===== config.mk =====
export PLATFORM = ihp-sg13g2
export DESIGN_NAME = lsu_mem_access
export DESIGN_NICKNAME = d
export VERILOG_FILES = /design/src/rtl/lsu_pkg.sv /design/src/rtl/lsu_mem_access.sv
export SDC_FILE = /design/constraint.sdc
export NUM_CORES = 1
export LEC_CHECK = 0
export ABC_AREA = 1
export BUFFER_PORTS_ARGS = -buffer_cell sg13g2_buf_4
export CORE_MARGIN = 24
export CORE_UTILIZATION = 50
export DETAILED_ROUTE_END_ITERATION = 12
export PLACE_DENSITY_LB_ADDON = 0.2
export SYNTH_ARGS = -nofsm -noshare
export SYNTH_HDL_FRONTEND = slang
export SYNTH_SLANG_ARGS = --single-unit

===== constraint.sdc =====
create_clock -name clk -period 1.1 [get_ports clk]
set_input_delay 0.165 -clock clk [delete_from_list [all_inputs] [get_ports clk]]
set_output_delay 0.165 -clock clk [all_outputs]
set_load 0.005 [all_outputs]

===== src/rtl/lsu_pkg.sv =====
// Shared types for the LSU memory-access stage: FSM states, error codes and the latched op.
package lsu_pkg;

  localparam int unsigned LsuAddrW   = 32;
  localparam int unsigned LsuDataW   = 32;
  localparam int unsigned LsuRegIdxW = 5;

  typedef enum logic [1:0] {
    StIdle = 2'd0,
    StReq  = 2'd1,
    StWait = 2'd2
  } lsu_mem_state_e;

  typedef enum logic [1:0] {
    ErrNone     = 2'd0,
    ErrMisalign = 2'd1,
    ErrIllegal  = 2'd2,
    ErrTimeout  = 2'd3
  } lsu_err_e;

  typedef struct packed {
    logic                  we;
    logic [LsuAddrW-1:0]   addr;
    logic [LsuDataW-1:0]   wdata;
    logic [LsuRegIdxW-1:0] rd_dest;
  } lsu_mem_op_t;

endpackage


===== src/rtl/lsu_mem_access.sv =====
// LSU memory-access stage: issues one word load/store on a req/gnt + rvalid port,
// stalls execute while busy and reports load results or errors with one-cycle pulses.
module lsu_mem_access
  import lsu_pkg::*;
#(
  parameter int unsigned ADDR_W    = LsuAddrW,
  parameter int unsigned DATA_W    = LsuDataW,
  parameter int unsigned REG_IDX_W = LsuRegIdxW,
  parameter int unsigned TIMEOUT   = 16
) (
  input  logic                 clk,
  input  logic                 rst_n,
  input  logic                 ex_valid,
  input  logic                 ex_rd_en,
  input  logic [ADDR_W-1:0]    ex_rd_addr,
  input  logic                 ex_wr_en,
  input  logic [ADDR_W-1:0]    ex_wr_addr,
  input  logic [DATA_W-1:0]    ex_wr_data,
  input  logic [REG_IDX_W-1:0] ex_rd_dest,
  output logic                 ex_stall,
  output logic                 mem_req,
  output logic                 mem_we,
  output logic [ADDR_W-1:0]    mem_addr,
  output logic [DATA_W-1:0]    mem_wdata,
  input  logic                 mem_gnt,
  input  logic                 mem_rvalid,
  input  logic [DATA_W-1:0]    mem_rdata,
  output logic                 wb_valid,
  output logic [REG_IDX_W-1:0] wb_rd_dest,
  output logic [DATA_W-1:0]    wb_data,
  output logic                 err_valid,
  output logic [1:0]           err_code
);

  localparam int unsigned CntW = (TIMEOUT > 2) ? $clog2(TIMEOUT) : 1;
  localparam logic [CntW-1:0] CntLast = CntW'(TIMEOUT - 1);

  lsu_mem_state_e        r_state;
  lsu_mem_state_e        w_state_d;
  lsu_mem_op_t           r_op;
  logic [CntW-1:0]       r_cnt;
  logic                  r_wb_valid;
  logic [REG_IDX_W-1:0]  r_wb_dest;
  logic [DATA_W-1:0]     r_wb_data;
  logic                  r_err_valid;
  lsu_err_e              r_err_code;

  logic                  w_accept;
  logic                  w_latch_op;
  logic                  w_cnt_clr;
  logic                  w_cnt_inc;
  logic                  w_wb_set;
  logic                  w_err_set;
  lsu_err_e              w_err_type;
  logic [ADDR_W-1:0]     w_sel_addr;

  assign w_accept   = ex_valid & (ex_rd_en | ex_wr_en);
  assign w_sel_addr = ex_rd_en ? ex_rd_addr : ex_wr_addr;

  always_comb begin
    w_state_d  = r_state;
    w_latch_op = 1'b0;
    w_cnt_clr  = 1'b0;
    w_cnt_inc  = 1'b0;
    w_wb_set   = 1'b0;
    w_err_set  = 1'b0;
    w_err_type = ErrNone;
    unique case (r_state)
      StIdle: begin
        if (w_accept) begin
          if (ex_rd_en && ex_wr_en) begin
            w_err_set  = 1'b1;
            w_err_type = ErrIllegal;
          end else if (w_sel_addr[1:0] != 2'b00) begin
            w_err_set  = 1'b1;
            w_err_type = ErrMisalign;
          end else begin
            w_latch_op = 1'b1;
            w_state_d  = StReq;
          end
        end
      end
      StReq: begin
        if (mem_gnt) begin
          if (r_op.we) begin
            w_state_d = StIdle;
          end else begin
            w_cnt_clr = 1'b1;
            w_state_d = StWait;
          end
        end
      end
      StWait: begin
        if (mem_rvalid) begin
          w_wb_set  = 1'b1;
          w_state_d = StIdle;
        end else if (r_cnt == CntLast) begin
          w_err_set  = 1'b1;
          w_err_type = ErrTimeout;
          w_state_d  = StIdle;
        end else begin
          w_cnt_inc = 1'b1;
        end
      end
      default: w_state_d = StIdle;
    endcase
  end

  always_ff @(posedge clk) begin
    if (!rst_n) begin
      r_state     <= StIdle;
      r_op        <= '0;
      r_cnt       <= '0;
      r_wb_valid  <= 1'b0;
      r_wb_dest   <= '0;
      r_wb_data   <= '0;
      r_err_valid <= 1'b0;
      r_err_code  <= ErrNone;
    end else begin
      r_state     <= w_state_d;
      r_wb_valid  <= w_wb_set;
      r_err_valid <= w_err_set;
      if (w_latch_op) begin
        r_op.we      <= ex_wr_en;
        r_op.addr    <= w_sel_addr;
        r_op.wdata   <= ex_wr_data;
        r_op.rd_dest <= ex_rd_dest;
      end
      if (w_cnt_clr) begin
        r_cnt <= '0;
      end else if (w_cnt_inc) begin
        r_cnt <= r_cnt + 1'b1;
      end
      if (w_wb_set) begin
        r_wb_dest <= r_op.rd_dest;
        r_wb_data <= mem_rdata;
      end
      if (w_err_set) begin
        r_err_code <= w_err_type;
      end
    end
  end

  assign ex_stall   = (r_state != StIdle);
  assign mem_req    = (r_state == StReq);
  assign mem_we     = r_op.we;
  assign mem_addr   = r_op.addr;
  assign mem_wdata  = r_op.wdata;
  assign wb_valid   = r_wb_valid;
  assign wb_rd_dest = r_wb_dest;
  assign wb_data    = r_wb_data;
  assign err_valid  = r_err_valid;
  assign err_code   = r_err_code;

endmodule


Yosys cells after proc, flatten, opt, wreduce, memory -nomap -nowiden
Index checks and enable logic that the tools add are counted.

Bits in registers: 117. Bits of input ports: 140. Output and inout bits: 108. Logic and storage cells: 62.

Add/sub/neg operators: 1. Equality and inequality tests: 8. Mux-type cells: 33. Bitwise operators: 3. Reductions and logical operators: 6.

Operator list (count): 2-to-1 mux 32 bit (1); 2-to-1 mux 2 bit (11); 2-to-1 mux 1 bit (18); != test 2 bit (second input constant) (3); case mux 2 bit (3 select lines) (1); AND reduction 5 bit (1); adder 4 x 1 -> 4 bit (second input constant) (1); equality test 4 bit (second input constant) (1); case mux 2 bit (2 select lines) (1); nonzero test 2 bit (2); != test 3 bit (second input constant) (1); equality test 2 x 1 -> 1 bit (second input constant) (1); equality test 2 bit (second input constant) (1); logical NOT 2 bit (1); != test 2 x 1 -> 1 bit (second input constant) (1); case mux 1 bit (2 select lines) (1); OR reduction 2 bit (1); AND 1 bit (1); logical AND 1 bit (1); inverter 1 bit (1); OR 1 bit (1).

Logic depth before layout (Yosys ltp)
Gate-level depths: netlist of run 1.

Depth after elaboration: 6. Gate-level depth with buffers: 12. Mapped depth without buffers: 8.

Least setup slack after synthesis of run 1
No wires, ideal clock.

Kind: input -> register. Start point: input port ex_rd_en. End point: register r_op, in the netlist mem_we. Setup time: 0.126 ns. Arrival time: 0.864 ns. Data required time: 0.974 ns. Slack: 0.110 ns. Stages: 11. Path buffers: 4. Cell sequence: buf_8 > nor2_2 > nand2b_2 > nand2_1 > nand3_1 > buf_8 > inv_16 > buf_16 > buf_16 > nand2_2 > a21oi_2.

Cells in the longest elaborated chain, start to end: 6. Elaborated cells between the ends (all ways): 9. Those cells by class: mux: 5; bitwise: 2; reduce/logical: 2.

RTL lines: start: declaration (RTL line lsu_mem_access.sv:14) `input logic ex_rd_en,`; 2-to-1 mux 32 bit (RTL line lsu_mem_access.sv:58) `assign w_sel_addr = ex_rd_en ? ex_rd_addr : ex_wr_addr;`; nonzero test 2 bit (RTL line lsu_mem_access.sv:74) `end else if (w_sel_addr[1:0] != 2'b00) begin`; 2-to-1 mux 1 bit (RTL line lsu_mem_access.sv:74); 2-to-1 mux 1 bit (RTL line lsu_mem_access.sv:71) `if (ex_rd_en && ex_wr_en) begin`; 2-to-1 mux 1 bit * (RTL line lsu_mem_access.sv:70) `if (w_accept) begin`; 2-to-1 mux 1 bit * (RTL line lsu_mem_access.sv:68) `unique case (r_state)`; end: declaration (RTL line lsu_mem_access.sv:40) `lsu_mem_op_t r_op;`.

Every way passes the cells marked *; elsewhere a longest branch is shown, timed or not. A chain may end at the register's enable or synchronous reset.

Worst setup path in the final report of run 1
Start point: register r_state[1]. End point: register r_op, in the netlist mem_wdata[28].

Cells in the longest elaborated chain, start to end: 2.

RTL lines: start: declaration (RTL line lsu_mem_access.sv:38) `lsu_mem_state_e r_state;`; start signal: assignment (RTL line lsu_mem_access.sv:111) `r_state <= StIdle;`; start signal: assignment (RTL line lsu_mem_access.sv:120) `r_state <= w_state_d;`; logical NOT 2 bit (RTL line lsu_mem_access.sv:68); 2-to-1 mux 1 bit (RTL line lsu_mem_access.sv:68).

Every way passes these cells.

==> flow_metrics.py, run 1 <==
metrics = {
    "run_status": {
        "outcome": "finished with violations",
        "violations": "max-fanout violations, negative setup slack",
    },
    "timing": {
        "relSlewSlack": 0.904,
        "rsz0062_at_grt": "yes",
        "skew_ns": 0.0160,
        "slew_violations": 0,
        "worst_slack_ns": -0.00785,
        "fmax_ghz": 0.903,
        "hold_viol_final": 0,
        "max_slew.worst_pin.slew_ns": 0.240,
        "setup_viol": 2,
        "min_period_ns": 1.11,
        "drv_fanout": 1,
        "min_period_over_period": 1.01,
    },
    "global_route": {
        "grt_usage": 0.103,
        "antenna_found_initial": 0,
        "grt_max_degree": 17,
        "grt_overflow": 0,
        "grt_pass1_vias": 5619,
        "grt_pass1_wl_mm": 42.5,
    },
    "floorplanning": {
        "rows": 37,
        "die_area_sq_mm": 0.0372,
        "n_tap_cell": 0,
        "core_sq_mm": 0.0203,
        "ios": 248,
        "chipWidth_um": 193,
        "initial_core_util": 0.518,
        "dieHeight_um": 193,
    },
    "critical_path": {
        "rr_startpoint": "r_state[1]",
        "critPathMaxStageDelay_ns": 0.18,
        "slowest_stage": "dfrbpq_1",
        "r2r_cells": 10,
        "worstSetupStartpoint": "r_state[1]",
        "crit_fanout": 8,
        "critPathCapture": "mem_wdata[28]",
        "critPathCaptureType": "register",
        "r2r_setup_slack_ns": -0.008,
        "cp.required_ns": 1.32,
        "cp_common_cell": "buf_16",
        "arrival_ns": 1.33,
        "path_cells": "nor2_2 > nand2_2 > inv_2 > nand3_1 > buf_8 > inv_16 > buf_16 > buf_16 > nor2_1 > nor3_1",
        "critPathKind": "register to register",
        "r2r-end": "mem_wdata[28]",
        "worstSetupStartpointType": "register",
    },
    "routing": {
        "vias": 5470,
        "wl_per_cell_um": 29.3,
        "viasPerCell": 5.16,
        "drc_errors": 0,
        "dr.pass1.iters": 5,
        "ant_nets": 0,
        "routed_wl_mm": 31.1,
        "first_iter_violations": 310,
    },
    "synth": {
        "yosys.area.top_type_share": 0.545,
        "yosys-top-cells-area": "dfrbpq_1 55%, nor2_1 9.4%, buf_1 5.9%",
        "synth_seq_cells": 117,
        "yosysTopAreaCell": "dfrbpq_1",
        "ys_types": 27,
        "syn_avg_cell_area_sq_um": 16.6,
        "netlist_area_sq_mm": 0.0105,
        "yosysSeqAreaShare": 0.545,
        "syn_inst": 632,
        "ys.warnings.count": 1,
    },
    "cts": {
        "cts-buffers-inserted": 49,
        "clock_path_buffers": 3,
        "htree_levels": 5,
        "cts_tree": "built",
        "cts-root-buf": "buf_8",
        "clk_pin_slew_ns": 0.02,
        "clk_latency_ns": 0.37,
        "cts_sinks": 117,
    },
    "pwr": {
        "power.leakage_uw": 0.391,
        "ir_drop_mv": 12.3,
        "power_density_mw_per_mm2": 759,
        "power.total_uw": 13000,
    },
    "cells_and_area": {
        "drive_above_1_share": 0.394,
        "final_cells": 1061,
        "fin_nets": 1192,
        "diodes": 0,
        "postLayoutCoreUtil": 0.848,
        "area_growth_syn_to_layout_pct": 63.6,
    },
    "place": {
        "port_buffers": 247,
        "post-place-cells": 965,
        "place_congestion": 0.598,
        "hpwl_mm": 21.9,
    },
    "flow_run": {
        "cap_violations": 0,
    },
    "min_path": {
        "hold_class": "input port to register",
    },
}
cell usage after synthesis:
| master | number |
|---|---|
| o21ai_1 | 37 |
| nor2_1 | 136 |
| and2_1 | 1 |
| nand2_2 | 2 |
| mux2_1 | 30 |
| nor3_2 | 19 |
| nand4_1 | 1 |
| nand3b_1 | 1 |
| buf_4 | 7 |
| nand2_1 | 13 |
| buf_8 | 6 |
| nand2b_2 | 1 |
| nor2b_1 | 2 |
| nor2_2 | 13 |
| tiehi | 1 |
| nand2b_1 | 1 |
| a21oi_2 | 1 |
| dfrbpq_1 | 117 |
| buf_2 | 3 |
| inv_16 | 1 |
| buf_1 | 85 |
| a21oi_1 | 42 |
| nand3_1 | 3 |
| and3_1 | 2 |
| inv_1 | 52 |
| buf_16 | 3 |
| nor3_1 | 52 |
stage by stage:
step            TNS [ns]  cell area (sq um)  hold WS [ns]  setup slack (ns)
6_report        -0.00989              17200        0.0149          -0.00785
5_1_grt            -1.31              17200      -0.00914            -0.103
4_1_cts        -0.000518              16600      0.000166         -0.000518
3_5_place_dp       -3.37              14700         0.281            -0.113
3_3_place_gp      -0.796              14700         0.277           -0.0331
2_1_floorplan          0              11400         0.262             0.110
how the worst min path moves through the flow:
stage | to | slack, ns | cells past startpoint | startpoint
after floorplan | mem_addr[0] | 0.26 | 1 | mem_addr[0]
after global placement | mem_addr[1] | 0.28 | 1 | mem_addr[1]
after detailed placement | wb_data[21] | 0.28 | 2 | wb_data[21]
after CTS | mem_wdata[10] | 0.0002 | 3 | ex_wr_data[10]
after global routing | wb_data[13] | -0.009 | 3 | mem_rdata[13]
final | wb_data[29] | 0.01 | 3 | mem_rdata[29]
sequential cells by signal, indices dropped and copies added (netlist names), 2 cells and up:
name	cells
mem_addr	32
mem_wdata	32
wb_data	32
r_op	5
wb_rd_dest	5
r_cnt	4
err_code	2
r_state	2
logic make-up (layout without fill, tap and decap cells):
family	after synthesis	in the layout	share of synthesized area
and+or+nand+nor	247	247	0.205
buffers and inverters	157	470	0.128
DFF	117	117	0.545
AOI/OAI and AO/OA	80	80	0.0696
muxes	30	30	0.0518
other	1	117	0.000691
report_power, final:
group,internal [uW],total (uW),switching (uW)
sequential,5930,5980,50.5
combinational,599,1010,410
clock,4330,6060,1730
total,10900,13000,2190
per-layer routing:
metal	GRT usage	vias to the layer above	routed length, um
Metal5	0	-	0
Metal1	-	2805	-
Metal3	0.155	152	12700
Metal4	0	2	1010
Metal2	0.271	2511	17300
worst max-delay path, delay by kind of cell, from the launching register on:
family | cells | cell delay, ns
flip-flops | 1 | 0.18
buffers and inverters | 5 | 0.35
AND/OR/NAND/NOR | 5 | 0.44
repair_timing:
item,4_1_cts,5_1_grt
setup endpoints to repair,45,79
pin swaps,4,7
gates resized for setup,13,65
hold buffers,19,13
gates cloned,0,0
endpoints found under the hold margin,19,13
setup buffers,2,2
layout make-up:
cell class	instances	area (sq um)
flip-flops and latches	117	5730
clock buffers	49	1500
clock inverters	11	59.9
fillers	654	3090
repair buffers	357	5060
multi-input cells	357	3670
inverters	53	319
tie cells	117	849
layout by cell type (no fill, tap or decap):
| master | instances |
|---|---|
| a21oi_1 | 42 |
| a21oi_2 | 1 |
| and2_1 | 1 |
| and3_1 | 2 |
| buf_1 | 42 |
| buf_16 | 21 |
| buf_2 | 16 |
| buf_4 | 256 |
| buf_8 | 39 |
| dfrbpq_1 | 116 |
| dfrbpq_2 | 1 |
| dlygate4sd3_1 | 32 |
| inv_1 | 62 |
| inv_16 | 1 |
| inv_2 | 1 |
| mux2_1 | 30 |
| nand2_1 | 13 |
| nand2_2 | 2 |
| nand2b_1 | 1 |
| nand2b_2 | 1 |
| nand3_1 | 3 |
| nand3b_1 | 1 |
| nand4_1 | 1 |
| nor2_1 | 107 |
| nor2_2 | 42 |
| nor2b_1 | 2 |
| nor3_1 | 34 |
| nor3_2 | 37 |
| o21ai_1 | 37 |
| tiehi | 117 |
Note: power is estimated with default switching activity, not from simulation.
==> run 2: changes to the inputs <==
--- a/config.mk
+++ b/config.mk
@@ -10,7 +10,7 @@
 export CORE_MARGIN = 24
 export CORE_UTILIZATION = 50
 export DETAILED_ROUTE_END_ITERATION = 12
-export PLACE_DENSITY_LB_ADDON = 0.2
+export PLACE_DENSITY = 0.82
 export SYNTH_ARGS = -nofsm -noshare
 export SYNTH_HDL_FRONTEND = slang
 export SYNTH_SLANG_ARGS = --single-unit
==> flow_metrics.py, run 2 (synthesized netlist as in run 1, its figures left out) <==
metrics = {
    "timing": {
        "setup_viol": 5,
        "rsz0062_at_grt": "yes",
        "max_slew.worst_pin.slew_ns": 0.233,
        "relSlewSlack": 0.907,
        "fin_hold_ws_ns": -0.00185,
        "min_period_ns": 1.13,
        "slew_violations": 0,
        "drv_fanout": 1,
        "min_period_over_period": 1.03,
        "hold_viol_final": 1,
        "fmax_ghz": 0.882,
        "skew_ns": 0.00828,
        "worst_slack_ns": -0.0342,
        "tns_ns": -0.104,
    },
    "min_path": {
        "hold_start": "ex_wr_data[31]",
        "min_delay_path_depth": 3,
        "hold_class": "input port to register",
    },
    "cts": {
        "cts-root-buf": "buf_8",
        "htree_levels": 5,
        "cts_tree": "built",
        "clock_path_buffers": 3,
        "cts_sinks": 117,
        "clk_pin_slew_ns": 0.03,
        "clk_latency_ns": 0.37,
        "cts-buffers-inserted": 49,
    },
    "critical_path": {
        "worstSetupStartpointType": "register",
        "cp.required_ns": 1.32,
        "critPathCaptureType": "register",
        "worstSetupStartpoint": "r_state[0]",
        "critPathKind": "register to register",
        "rr_startpoint": "r_state[0]",
        "r2r_cells": 10,
        "crit_fanout": 8,
        "arrival_ns": 1.35,
    },
    "floorplanning": {
        "ios": 248,
        "initial_core_util": 0.518,
        "die_area_sq_mm": 0.0372,
        "dieHeight_um": 193,
        "rows": 37,
        "chipWidth_um": 193,
        "n_tap_cell": 0,
        "core_sq_mm": 0.0203,
    },
    "flow_run": {
        "cap_violations": 0,
    },
    "place": {
        "hpwl_mm": 22.7,
        "place_ws_ns": -0.0751,
        "port_buffers": 247,
        "post-place-cells": 972,
        "place_congestion": 0.574,
    },
    "pwr": {
        "ir_drop_mv": 15.4,
        "power_density_mw_per_mm2": 740,
        "power.leakage_uw": 0.368,
    },
    "global_route": {
        "grt_max_degree": 17,
        "grt_pass1_wl_mm": 43.8,
        "grt_usage": 0.108,
        "grt_overflow": 0,
        "antenna_found_initial": 0,
        "grt_pass1_vias": 5636,
    },
    "run_status": {
        "violations": "negative hold slack, max-fanout violations, negative setup slack",
        "outcome": "finished with violations",
    },
    "routing": {
        "dr.pass1.iters": 7,
        "vias": 6067,
        "ant_nets": 0,
        "routed_wl_mm": 35.6,
        "wl_per_cell_um": 32.7,
        "first_iter_violations": 468,
        "drc_errors": 0,
        "viasPerCell": 5.58,
    },
    "cells_and_area": {
        "diodes": 0,
        "final_cells": 1088,
        "drive_above_1_share": 0.420,
        "area_growth_syn_to_layout_pct": 71.1,
        "fin_nets": 1219,
        "final_common_cell": "buf_4",
        "final_cell_mix": "249 x buf_4, 117 x tiehi, 116 x dfrbpq_1",
    },
}
==> run 2: cell types whose count changed in the layout (fill, tap and decap cells not counted), sizes merged <==
| cell | before | now |
|---|---|---|
| dlygate4sd3 | 32 | 48 |
| buf | 374 | 385 |
==> run 2: final cells by class <==
cell class              instances  area [sq um]
repair buffers                384          5740
flip-flops and latches        117          5730
multi-input cells             357          3780
fillers                       566          2290
clock buffers                  49          1500
tie cells                     117           849
inverters                      53           319
clock inverters                11          59.9
==> run 2: repair_timing <==
action,in CTS,in global routing
setup buffers,1,9
cloned,0,0
hold buffers,25,23
hold endpoints to repair,24,23
gates resized for setup,4,132
pin swaps,0,23
endpoints found under the setup margin,9,97
==> run 2: stage by stage <==
| stage | power [uW] | utilization | area, sq um |
|---|---|---|---|
| floorplan | 6390 | - | 11400 |
| global placement | 6850 | 0.726 | 14700 |
| detailed placement | 6870 | 0.726 | 14700 |
| CTS | 13000 | 0.824 | 16700 |
| global route | 13600 | 0.887 | 18000 |
| finish | 13300 | 0.887 | 18000 |
==> run 2: path summary, 6_finish.rpt <==
path                                       to  slack (ns)
worst max-delay path            mem_wdata[23]       -0.03
worst max register to register  mem_wdata[23]       -0.03
worst min register to register    mem_addr[0]        0.29
worst min-delay path            mem_wdata[31]      -0.002
==> run 2: where the power goes <==
group	internal (uW)	switching, uW
sequential	5930	54.6
combinational	676	465
clock	4330	1860
==> run 2: layer usage <==
layer / vias up / track usage / wire length [um]
Metal5: - / 0 / 12
Metal4: 4 / 0.00410 / 2050
Metal3: 274 / 0.148 / 13000
Metal2: 2934 / 0.296 / 20500
Metal1: 2855 / - / -
==> run 2: critical path: stages, from the launching register on <==
cell and delay (ns):
dfrbpq_2 0.19, nor2_2 0.09, nand2_2 0.07, inv_2 0.03
nand3_1 0.11, buf_8 0.14, inv_16 0.04, buf_16 0.08
buf_16 0.07, nor2_1 0.03, nor3_1 0.12
==> run 3: changes to the inputs <==
--- a/config.mk
+++ b/config.mk
@@ -7,10 +7,13 @@
 export LEC_CHECK = 0
 export ABC_AREA = 1
 export BUFFER_PORTS_ARGS = -buffer_cell sg13g2_buf_4
+export CELL_PAD_IN_SITES_DETAIL_PLACEMENT = 1
+export CELL_PAD_IN_SITES_GLOBAL_PLACEMENT = 2
 export CORE_MARGIN = 24
-export CORE_UTILIZATION = 50
+export CORE_UTILIZATION = 31
 export DETAILED_ROUTE_END_ITERATION = 12
-export PLACE_DENSITY = 0.82
+export GPL_TIMING_DRIVEN = 1
+export PLACE_DENSITY_LB_ADDON = 0.1
 export SYNTH_ARGS = -nofsm -noshare
 export SYNTH_HDL_FRONTEND = slang
 export SYNTH_SLANG_ARGS = --single-unit
==> flow_metrics.py, run 3 (synthesized netlist as in run 1, its figures left out) <==
metrics = {
    "run_status": {
        "outcome": "finished with violations",
        "violations": "max-fanout violations",
    },
    "floorplanning": {
        "chipWidth_um": 232,
        "ios": 248,
        "core_sq_mm": 0.0334,
        "die_area_sq_mm": 0.0539,
        "n_tap_cell": 0,
        "dieHeight_um": 232,
        "rows": 48,
        "initial_core_util": 0.315,
    },
    "global_route": {
        "grt_overflow": 0,
        "grt_max_degree": 17,
        "grt_pass1_vias": 6028,
        "grt_pass1_wl_mm": 46.0,
        "grt_usage": 0.0766,
        "antenna_found_initial": 0,
    },
    "cells_and_area": {
        "multiInputGateArea_sq_mm": 0.00373,
        "final_cells": 1113,
        "fin_nets": 1244,
        "final_cell_mix": "256 x buf_4, 117 x tiehi, 115 x dfrbpq_1",
        "regArea_sq_mm": 0.00574,
        "fin_area_sq_mm": 0.0184,
        "fill_cells": 2129,
        "postLayoutCoreUtil": 0.550,
        "diodes": 0,
        "area_growth_syn_to_layout_pct": 74.7,
        "drive_above_1_share": 0.406,
        "final_common_cell": "buf_4",
    },
    "timing": {
        "max_slew.worst_pin.slew_ns": 0.210,
        "skew_ns": 0.00475,
        "min_period_over_period": 0.994,
        "rsz0062_at_grt": "yes",
        "setup_viol": 0,
        "slew_violations": 0,
        "hold_viol_final": 0,
        "relSlewSlack": 0.916,
        "fmax_ghz": 0.914,
        "min_period_ns": 1.09,
        "drv_fanout": 1,
    },
    "cts": {
        "clk_pin_slew_ns": 0.02,
        "cts_sinks": 117,
        "cts_tree": "built",
        "cts-root-buf": "buf_8",
        "htree_levels": 5,
        "cts-buffers-inserted": 49,
        "clock_path_buffers": 3,
        "clk_latency_ns": 0.37,
    },
    "routing": {
        "first_iter_violations": 199,
        "drc_errors": 0,
        "ant_nets": 0,
        "viasPerCell": 4.68,
        "dr.pass1.iters": 4,
        "wl_per_cell_um": 28.0,
        "routed_wl_mm": 31.2,
        "vias": 5213,
    },
    "pwr": {
        "ir_drop_mv": 13.0,
        "power_frac_clock": 0.459,
        "combPwrFrac": 0.087,
        "power.internal_uw": 11000,
        "power_density_mw_per_mm2": 718,
        "power.leakage_uw": 1.03,
        "p_sw_frac": 0.167,
        "seqPwrFrac": 0.453,
        "power.total_uw": 13200,
        "netSwitchingPower_uw": 2200,
    },
    "critical_path": {
        "cp.required_ns": 1.34,
        "worstSetupStartpoint": "r_state[0]",
        "r2r-end": "mem_wdata[27]",
        "critPathCaptureType": "register",
        "rr_startpoint": "r_state[0]",
        "crit_fanout": 8,
        "r2r_setup_slack_ns": 0.006,
        "worstSetupStartpointType": "register",
        "critPathKind": "register to register",
        "arrival_ns": 1.34,
        "r2r_cells": 11,
        "critPathCapture": "mem_wdata[27]",
    },
    "place": {
        "post-place-cells": 975,
        "hpwl_mm": 24.7,
        "dpl-instance-area_sq_mm": 0.0149,
        "port_buffers": 247,
        "place_congestion": 0.590,
    },
    "flow_run": {
        "cap_violations": 0,
    },
    "min_path": {
        "hold_class": "input port to register",
    },
}
[run 3: worst min-delay path by stage]
| stage | start | cells after the start | end |
|---|---|---|---|
| after floorplan | mem_addr[0] | 1 | mem_addr[0] |
| after global placement | wb_data[11] | 2 | wb_data[11] |
| after detailed placement | wb_data[16] | 2 | wb_data[16] |
| after CTS | ex_wr_data[30] | 3 | mem_wdata[30] |
| after global routing | mem_rdata[8] | 3 | wb_data[8] |
| final | mem_rdata[8] | 3 | wb_data[8] |
[run 3: per-layer routing]
layer | vias up | GRT usage | routed length, um
Metal1 | 2910 | - | -
Metal2 | 2294 | 0.195 | 17600
Metal3 | 9 | 0.119 | 13500
Metal4 | 0 | 0 | 49
Metal5 | - | 0 | 0
[run 3: final cells by class]
cell class	instances	area share
Multi-Input combinational cell	357	0.203
Inverter	53	0.0175
Timing Repair Buffer	409	0.336
Clock buffer	49	0.0819
Sequential cell	117	0.312
Clock inverter	11	0.00326
Tie cell	117	0.0462
[run 3: critical path, stage by stage, from the launching register on]
cell and delay [ns]:
dfrbpq_2 0.19, nor2_2 0.08, nand2_2 0.06, inv_2 0.03
nand3_1 0.07, buf_4 0.10, buf_8 0.08, buf_16 0.07
buf_16 0.08, buf_16 0.08, nor2_2 0.07, nor3_2 0.05
[run 3: power groups by stage]
stage / sequential [uW] / clock, uW / combinational, uW
final: 5980 / 6060 / 1150
after global placement: 6020 / 0 / 876
after detailed placement: 6020 / 0 / 897
after CTS: 5980 / 6130 / 1090
after floorplan: 6000 / 0 / 389
after global routing: 5980 / 6390 / 1250
[run 3: timing repair]
action / 4_1_cts / 5_1_grt
setup buffers: 9 / 8
resized for setup: 51 / 63
hold buffers: 62 / 6
setup endpoints to repair: 69 / 80
hold endpoints to repair: 63 / 6
pin swaps: 4 / 14
[run 3: through the flow]
step,hold WS [ns],worst slack [ns],setup TNS (ns)
2_1_floorplan,0.262,0.110,0
3_3_place_gp,0.277,-0.150,-7.55
3_5_place_dp,0.283,-0.419,-14.34
4_1_cts,-0.0357,-0.0105,-0.0114
5_1_grt,0.0165,-0.0895,-2.93
6_report,0.0349,0.00638,0
